`config.mk`:
```
export PLATFORM = asap7
export DESIGN_NAME = freq_meter
export DESIGN_NICKNAME = d
export VERILOG_FILES = /design/src/rtl/freq_meter.sv
export SDC_FILE = /design/constraint.sdc
export NUM_CORES = 1
export LEC_CHECK = 0
export BUFFER_PORTS_ARGS = -buffer_cell BUFx2_ASAP7_75t_R
export CAP_MARGIN = 20
export CORE_ASPECT_RATIO = 2
export CORE_MARGIN = 0.5
export CORE_UTILIZATION = 55
export CORNER = BC
export DETAILED_ROUTE_END_ITERATION = 8
export GPL_TIMING_DRIVEN = 0
export PLACE_DENSITY = 0.8
export SKIP_CTS_REPAIR_TIMING = 1
export SLEW_MARGIN = 20
export SYNTH_ARGS = -nofsm -noshare
export SYNTH_HDL_FRONTEND = slang
export SYNTH_SLANG_ARGS = --single-unit
export TNS_END_PERCENT = 100
```
`constraint.sdc`:
```
# times in ps, capacitances in fF
create_clock -name CLK -period 251 [get_ports CLK]
set_input_delay 12.55 -clock CLK [delete_from_list [all_inputs] [get_ports CLK]]
set_output_delay 12.55 -clock CLK [all_outputs]
set_load 3 [all_outputs]
```
`src/rtl/freq_meter.sv`:
```
// Gated frequency meter: synchronizes an asynchronous input, counts its rising edges over
// back-to-back windows of GATE_CYCLES clocks and publishes one saturating count per window.
module freq_meter #(
  parameter int unsigned GATE_CYCLES = 100_000_000,
  parameter int unsigned COUNT_W     = 32,
  parameter int unsigned SYNC_STAGES = 2
) (
  input  logic               CLK,
  input  logic               RESET,
  input  logic               sig_in,
  output logic [COUNT_W-1:0] freq_out,
  output logic               freq_valid,
  output logic               overflow,
  output logic [1:0]         dbg_state_o
);

  localparam int unsigned GATE_W = $clog2(GATE_CYCLES);
  localparam int unsigned ARM_W  = $clog2(SYNC_STAGES + 1);

  localparam logic [GATE_W-1:0]  GATE_LAST = GATE_W'(GATE_CYCLES - 1);
  localparam logic [GATE_W-1:0]  GATE_ONE  = GATE_W'(1);
  localparam logic [ARM_W-1:0]   ARM_LAST  = ARM_W'(SYNC_STAGES);
  localparam logic [ARM_W-1:0]   ARM_ONE   = ARM_W'(1);
  localparam logic [COUNT_W-1:0] CNT_MAX   = '1;
  localparam logic [COUNT_W-1:0] CNT_ONE   = COUNT_W'(1);

  typedef enum logic [1:0] {
    ST_ARM   = 2'd0,
    ST_COUNT = 2'd1
  } state_e;

  // Handshake: none. freq_valid is a pure 1-cycle strobe with no back-pressure;
  // freq_out/overflow are stable from that strobe until the next one.

  state_e               state_q;
  logic [SYNC_STAGES-1:0] sync_q;
  logic                 hist_q;
  logic [ARM_W-1:0]     arm_q;
  logic [GATE_W-1:0]    gate_q;
  logic [COUNT_W-1:0]   edge_cnt_q;
  logic                 sat_q;
  logic [COUNT_W-1:0]   freq_q;
  logic                 valid_q;
  logic                 ovf_q;

  logic                 edge_det;
  logic                 cnt_full;
  logic                 gate_last;
  logic [COUNT_W-1:0]   edge_cnt_d;
  logic                 sat_d;

  // Input synchronizer plus one history flop for rising-edge detection.
  always_ff @(posedge CLK) begin
    if (RESET) begin
      sync_q <= '0;
      hist_q <= 1'b0;
    end else begin
      sync_q <= {sync_q[SYNC_STAGES-2:0], sig_in};
      hist_q <= sync_q[SYNC_STAGES-1];
    end
  end

  always_comb begin
    edge_det   = sync_q[SYNC_STAGES-1] & ~hist_q;
    cnt_full   = (edge_cnt_q == CNT_MAX);
    gate_last  = (gate_q == GATE_LAST);
    edge_cnt_d = edge_cnt_q;
    sat_d      = sat_q;
    if (edge_det) begin
      if (cnt_full) begin
        sat_d = 1'b1;
      end else begin
        edge_cnt_d = edge_cnt_q + CNT_ONE;
      end
    end
  end

  // Control FSM; the terminal cycle's own edge is folded in through edge_cnt_d/sat_d.
  always_ff @(posedge CLK) begin
    if (RESET) begin
      state_q    <= ST_ARM;
      arm_q      <= '0;
      gate_q     <= '0;
      edge_cnt_q <= '0;
      sat_q      <= 1'b0;
      freq_q     <= '0;
      valid_q    <= 1'b0;
      ovf_q      <= 1'b0;
    end else begin
      valid_q <= 1'b0;
      case (state_q)
        ST_ARM: begin
          gate_q     <= '0;
          edge_cnt_q <= '0;
          sat_q      <= 1'b0;
          if (arm_q == ARM_LAST) begin
            arm_q   <= '0;
            state_q <= ST_COUNT;
          end else begin
            arm_q <= arm_q + ARM_ONE;
          end
        end
        ST_COUNT: begin
          if (gate_last) begin
            freq_q     <= edge_cnt_d;
            ovf_q      <= sat_d;
            valid_q    <= 1'b1;
            gate_q     <= '0;
            edge_cnt_q <= '0;
            sat_q      <= 1'b0;
          end else begin
            gate_q     <= gate_q + GATE_ONE;
            edge_cnt_q <= edge_cnt_d;
            sat_q      <= sat_d;
          end
        end
        default: begin
          state_q <= ST_ARM;
          arm_q   <= '0;
        end
      endcase
    end
  end

  assign freq_out    = freq_q;
  assign freq_valid  = valid_q;
  assign overflow    = ovf_q;
  assign dbg_state_o = state_q;

endmodule

```
==> summary.md, run 1 <==
| Metric | Value |
|---|---|
| Max_cap viols | `0` |
| Number of hold-slack violations in the final timing report | `0` |
| Gp weighted congestion | `0.629` |
| Area delta synth->final | `12.1%` |
| Post-layout minimum cycle time | `246 ps` |
| Mean area per synthesized cell | `0.131 µm²` |
| Number of stages on the worst hold path | `4` |
| Die H | `between 15 and 20 µm` |
| F_max | `just over 4000 MHz` |
| Detailed-route wire length per cell | `approximately 2 µm` |
| Summed instance area of the synthesized netlist | `a little over 70 µm²` |
| Global Route Usage Sum | `between 10% and 20%` |
| Worst Max-Slew Pin Slew | `about 44 ps` |
| Setup slack of the most critical reg-to-reg path | `between 5 and 6 ps` |
| Area of the multi-input gates | `~37 µm²` |
| Fraction of power consumed by the clock network | `38.4%` |
| Worst endpoint required time | `about 300 ps` |
| Switching power summed over all nets | `0.000238 W` |
| Clock tree from TritonCTS | `done` |
| Total number of vias | `slightly above 5000` |
| Category of the critical setup timing path | `register to register` |
| Ratio of total power to cell area | `around 13000 nW/µm²` |
| M3 WL post-DR | `between 800 and 900 µm` |
| Fraction of the mapped netlist area in adder cells | `0%` |
| Share of synthesized area occupied by flip-flops and latches | `around two fifths` |
| Clock buffer count from CTS | `9` |
| FF/Latch Area | `29.2 µm²` |
| Type of the tightest min-delay check | `input pin to register` |
| GR Overflow Total | `0` |
| Post-route non-filler standard cell count | `around 700` |
| DIE AREA | `155 µm²` |
| Number of library cell types mapped by synthesis | `27` |
| CTS clk-pin slew, worst paths | `roughly 21 ps` |
| Result of the run | `complete, no violations` |
| Latest clock arrival within the worst-skew pair | `51 ps` |
| Number of placed I/O pins | `39` |
| Buffer type at the clock tree root | `BUFx4` |
| Final Cycle Share | `a little over nine tenths` |
| Vias per Instance | `about 7` |
| Worst setup path end | `freq_out[30]` |
| Diode count | `0` |
| Cell with the most instances after synthesis | `DFFHQNx1` |
| Flops & latches, synth | `100` |
| Buffers on Ports | `36` |
| Worst ir drop on vdd | `between 3 and 4 mV` |
| DRC | `0` |
| Pin count of the biggest net entering global routing | `17` |
| Reg2Reg Launch Point | `gate_q[0]` |
| First-pass DRT Iterations | `3` |
| Setup crit end kind | `register` |
| Max FO, Critical Path | `10` |
| Endpoint of the lowest-slack register-to-register path | `freq_out[30]` |
| Count of cells along the worst register-to-register path | `7` |
| Launching instance or port of the critical path | `gate_q[0]` |
| Data arrival, critical path | `294 ps` |
| Commonest cells in the netlist | `DFFHQNx1 (100), INVx1 (50), NAND2x1 (49)` |
| Post-synthesis async set-or-reset flop share | `0%` |
| Cell Count Post-Placement | `699` |
| Cells taking the most area after synthesis | `DFFHQNx1 (41%), OR4x1 (6.3%), NAND2x1 (6.0%)` |
| Antenna violation net count after detailed routing | `0` |
| Proportion of netlist area held by the largest area contributor | `40.9%` |
| TritonCTS Sinks | `100` |
| Synth Warn # | `1` |
| Setup TNS | `0 ps` |
| Setup repair after global routing missed its margin | `no` |
| Number of pins with negative max-slew slack in the final report | `0` |
| Pleak | `~51 nW` |
| Complex-gate fraction of the synthesized area | `roughly 15%` |
| Total wirelength of the detailed-routed design | `roughly 1.4 mm` |
| Setup violations, final | `0` |
| Clock Tree Buf Depth | `2` |
| Switching share of power | `between 20 and 25%` |
| Cell-internal power | `between 0.0008 and 0.0009 W` |
| Hpwl dp | `1.08 mm` |
| Area of the placeable core | `127 µm²` |
| Initial core utilization | `56.0%` |
| Die span in x | `a little over 9 µm` |
| Startpoint type of the worst setup path | `register` |
| Number of cell rows | `59` |
| Util after Layout | `a little over three fifths` |
| Clock H-tree levels | `3` |
| M2 WL | `between 400 and 500 µm` |
| Fraction of layout cells with a size suffix above 1 | `around 36%` |
| Flip-flop cell with the highest count after synthesis | `DFFHQNx1` |
| Iteration-0 DRC Markers | `78` |
| Part of the power in combinational logic | `3.6%` |
| Vias in the first global route | `~4800` |
| Main combinational cell family by area after synthesis | `simple AND/OR/NAND/NOR gates` |
| Fraction of the mapped netlist area in simple logic gates | `32.9%` |
| Gate count after technology mapping | `545` |
| Final nets | `601` |
| Filler cells | `695` |
| Worst-case setup slack after placement | `-1.15 ps` |
| Post-route setup slack | `5.16 ps` |
| Final Hold Slack | `about 4.1 ps` |
| Worst clock skew | `around 4.6 ps` |
| Reg power frac | `between 50% and 60%` |
| Post-synthesis cell type with the largest combined area | `DFFHQNx1` |
| Xor/xnor cell area share of the yosys netlist | `4.73%` |
| Relative slew slack | `between 80% and 90%` |
| First-pass GRT wire length | `between 2 and 2.5 mm` |
| M4 WL | `about 89 µm` |
| Number of nets produced by synthesis | `548` |
[logic make-up (layout without fill, tap and decap cells)]
family / Yosys count / after routing
other cells: 1 / 1
compound gates: 91 / 91
xor+xnor: 21 / 21
flops: 100 / 100
buf+inv: 84 / 142
simple gates: 248 / 248
[metal layers]
layer	vias to the layer above	part of all wire, %	GRT usage, %
M7	-	0	0
M6	0	0	0
M5	0	5.1	5.48
M4	69	6.3	1.93
M3	270	58	27.8
M2	2706	30	20.6
M1	2014	-	-
[layout make-up]
| type | instances | area share, % |
|---|---|---|
| clock inverters | 3 | 0.365 |
| tie cells | 1 | 0.0548 |
| well taps | 118 | 4.31 |
| inverters | 50 | 2.74 |
| multi-input cells | 360 | 46.6 |
| repair buffers | 42 | 3.85 |
| plain buffers | 34 | 3.29 |
| flip-flops and latches | 100 | 36.5 |
| clock buffers | 13 | 2.23 |
[metrics by stage]
step	instance area (µm²)	power [W]
final	79.9	0.00104
after global routing	79.9	0.00106
after CTS	79.4	0.00104
after detailed placement	77.3	0.000665
after global placement	77.3	0.000664
after floorplan	71.2	0.000659
[worst min path at each step]
stage                 from          end  slack (ps)
floorplan           sig_in    sync_q[0]          15
global placement    sig_in    sync_q[0]          27
detailed placement  sig_in    sync_q[0]          27
CTS                 sig_in    sync_q[0]         -29
global route         RESET  freq_out[0]           2
finish               RESET  freq_out[0]           4
[cells in the final DEF (no fill, tap or decap), types with 22 or more instances in the layout]
master,n
DFFHQNx1,99
BUFx2,70
INVx1,50
NAND2x1,49
OR4x1,43
OR3x1,34
OA211x2,29
AND2x2,25
AND3x1,25
OR2x2,22
[critical path: stages, from the launching register on]
cell and delay [ps]:
DFFHQNx2 52, OR4x2 42, OR2x2 26, OR5x1 30, BUFx3 19, BUFx3 25, AO32x1 29, AO21x1 17
[state kept, by name, indices dropped and copies added (netlist names), 2 cells and up]
name and count:
arm_q 2, edge_cnt_q 32, freq_out 32, gate_q 27
sync_q 2
[power by group through the flow]
stage,sequential [W],clock [W],combinational (W)
floorplan,0.000629,0,0.0000300
global placement,0.000629,0,0.0000354
detailed placement,0.000629,0,0.0000360
CTS,0.000604,0.000401,0.0000361
global route,0.000605,0.000416,0.0000396
finish,0.000604,0.000401,0.0000380
(Power assumes the default switching activity.)
==> run 2, diff against run 1 <==
--- a/config.mk
+++ b/config.mk
@@ -7,7 +7,7 @@
 export LEC_CHECK = 0
 export BUFFER_PORTS_ARGS = -buffer_cell BUFx2_ASAP7_75t_R
 export CAP_MARGIN = 20
-export CORE_ASPECT_RATIO = 2
+export CORE_ASPECT_RATIO = 0.7
 export CORE_MARGIN = 0.5
 export CORE_UTILIZATION = 55
 export CORNER = BC
@@ -19,4 +19,3 @@
 export SYNTH_ARGS = -nofsm -noshare
 export SYNTH_HDL_FRONTEND = slang
 export SYNTH_SLANG_ARGS = --single-unit
-export TNS_END_PERCENT = 100
==> summary.md, run 2 (synthesis results as in run 1) <==
| Metric | Value |
|---|---|
| Buffers on Ports | `36` |
| Max incr delay on CP | `roughly 47 ps` |
| F_max | `4090 MHz` |
| Fraction of layout cells with a size suffix above 1 | `35.8%` |
| Worst hold path startpoint | `RESET` |
| Pin count of the biggest net entering global routing | `16` |
| DRC | `0` |
| Max FO, Critical Path | `10` |
| Setup TNS | `0 ps` |
| Vias in the first global route | `~4600` |
| TritonCTS Sinks | `100` |
| Clock H-tree levels | `3` |
| Max_cap viols | `0` |
| Reg2Reg Launch Point | `gate_q[15]` |
| Setup slack of the most critical reg-to-reg path | `between 6 and 7 ps` |
| CP top delay family | `simple AND/OR/NAND/NOR gates` |
| Commonest non-fill, non-tap cells in the layout | `DFFHQNx1 (99), BUFx2 (70), INVx1 (50), NAND2x1 (49), OR4x1 (43)` |
| Number of placed I/O pins | `39` |
| Critical path's slowest cell | `DFFHQNx1` |
| Type of the tightest min-delay check | `input pin to register` |
| Hold endpoint | `freq_out[0]` |
| Final nets | `around 600` |
| Worst ir drop on vdd | `5.00 mV` |
| Antenna violation net count after detailed routing | `0` |
| Area of the multi-input gates | `37.3 µm²` |
| Filler cells | `668` |
| Endpoint of the lowest-slack register-to-register path | `edge_cnt_q[7]` |
| Diode count | `0` |
| Hpwl dp | `1.04 mm` |
| Worst clock skew | `approximately 3.5 ps` |
| Initial core utilization | `around 56%` |
| Util after Layout | `61.1%` |
| FF/Latch Area | `29.2 µm²` |
| First-pass DRT Iterations | `4` |
| Setup repair after global routing missed its margin | `no` |
| Number of stages on the worst hold path | `4` |
| Gp weighted congestion | `0.580` |
| Ratio of total power to cell area | `between 10000 and 15000 nW/µm²` |
| CTS clk-pin slew, worst paths | `21 ps` |
| Count of cells along the worst register-to-register path | `7` |
| Startpoint type of the worst setup path | `register` |
| Total number of vias | `5227` |
| Iteration-0 DRC Markers | `157` |
| Setup crit end kind | `register` |
| GR Overflow Total | `0` |
| Ordered cell list for the critical path | `OR2x2 -> OR5x1 -> OR5x1 -> OA21x2 -> BUFx3 -> BUFx2 -> AND2x2` |
| Global Route Usage Sum | `roughly 11%` |
| Clock buffer count from CTS | `9` |
| Vias per Instance | `7.77` |
| Data arrival, critical path | `between 200 and 300 ps` |
| Launching instance or port of the critical path | `gate_q[15]` |
| Cell repeated most along the worst path | `OR5x1` |
| Buffer type at the clock tree root | `BUFx4` |
| Number of cell rows | `35` |
| Relative slew slack | `a little under nine tenths` |
| Post-route non-filler standard cell count | `673` |
| Clock Tree Buf Depth | `2` |
| Detailed-route wire length per cell | `2.07 µm` |
| Latest clock arrival within the worst-skew pair | `between 40 and 50 ps` |
| Clock tree from TritonCTS | `done` |
| Die span in x | `around 15 µm` |
| Worst Max-Slew Pin Slew | `roughly 44 ps` |
| Cell Count Post-Placement | `651` |
| Total wirelength of the detailed-routed design | `1.40 mm` |
| Area of the placeable core | `approximately 130 µm²` |
| DIE AREA | `between 150 and 200 µm²` |
| Commonest non-fill, non-tap cell in the layout | `DFFHQNx1` |
| Final Cycle Share | `a little over nine tenths` |
| Category of the critical setup timing path | `register to register` |
| Crit path buffers/inverters | `2` |
| Result of the run | `complete, no violations` |
| Die H | `10.5 µm` |
| Setup violations, final | `0` |
| Area delta synth->final | `9.95%` |
| Worst endpoint required time | `between 200 and 300 ps` |
| Number of hold-slack violations in the final timing report | `0` |
| Post-layout minimum cycle time | `roughly 240 ps` |
| Number of pins with negative max-slew slack in the final report | `0` |
| Pleak | `between 50 and 60 nW` |
| First-pass GRT wire length | `about 2.2 mm` |
==> run 2: metrics by stage <==
step / total power (W) / cell area, µm² / setup WS [ps] / hold slack [ps]
detailed placement: 0.000665 / 75.9 / 2.19 / 26.5
global placement: 0.000665 / 75.9 / 5.44 / 26.3
floorplan: 0.000659 / 71.2 / 23.1 / 14.7
CTS: 0.00102 / 77.8 / 3.92 / -28.2
global route: 0.00104 / 78.3 / 2.30 / 3.23
finish: 0.00102 / 78.3 / 6.67 / 4.46
==> run 2: worst max path at each step <==
stage | end | slack (ps) | cells after the start
2_1_floorplan | freq_out[10] | 23 | 7
3_3_place_gp | freq_out[19] | 5 | 7
3_5_place_dp | freq_out[20] | 2 | 7
4_1_cts | freq_out[20] | 4 | 7
5_1_grt | freq_out[24] | 2 | 7
6_report | edge_cnt_q[7] | 7 | 7
==> run 2: area by class of cell <==
cell class                      instances  share of cell area, %
Timing Repair Buffer                   42                   3.93
Sequential cell                       100                   37.2
Clock inverter                          2                  0.186
Clock buffer                           14                   2.27
Inverter                               50                   2.79
Multi-Input combinational cell        360                   47.6
Buffer                                 34                   3.35
Tie cell                                1                 0.0558
Tap cell                               70                   2.61
==> run 2: worst register-to-register path, stage by stage, from the launching register on <==
cell and delay (ps):
DFFHQNx1 47, OR2x2 22, OR5x1 32, OR5x1 45, OA21x2 26, BUFx3 21
BUFx2 27, AND2x2 24
==> run 2: per-layer routing <==
layer  wire (µm)  part of all wire (%)  vias up  global-route usage [%]
M1             -                     -     2014                       -
M2           581                    42     2796                    30.0
M3           617                    44      378                    20.1
M4           174                    12       39                    3.05
M5            23                   1.6        0                    2.31
M6             0                     0        0                       0
M7             0                     0        -                       0
==> run 2: report_power, final <==
| group | switching, W | leakage (nW) | internal [W] |
|---|---|---|---|
| registers | 0.00000328 | 16.5 | 0.000601 |
| logic | 0.0000235 | 33.1 | 0.0000149 |
| clock network | 0.000202 | 1.54 | 0.000177 |
| total | 0.000229 | 51.2 | 0.000793 |
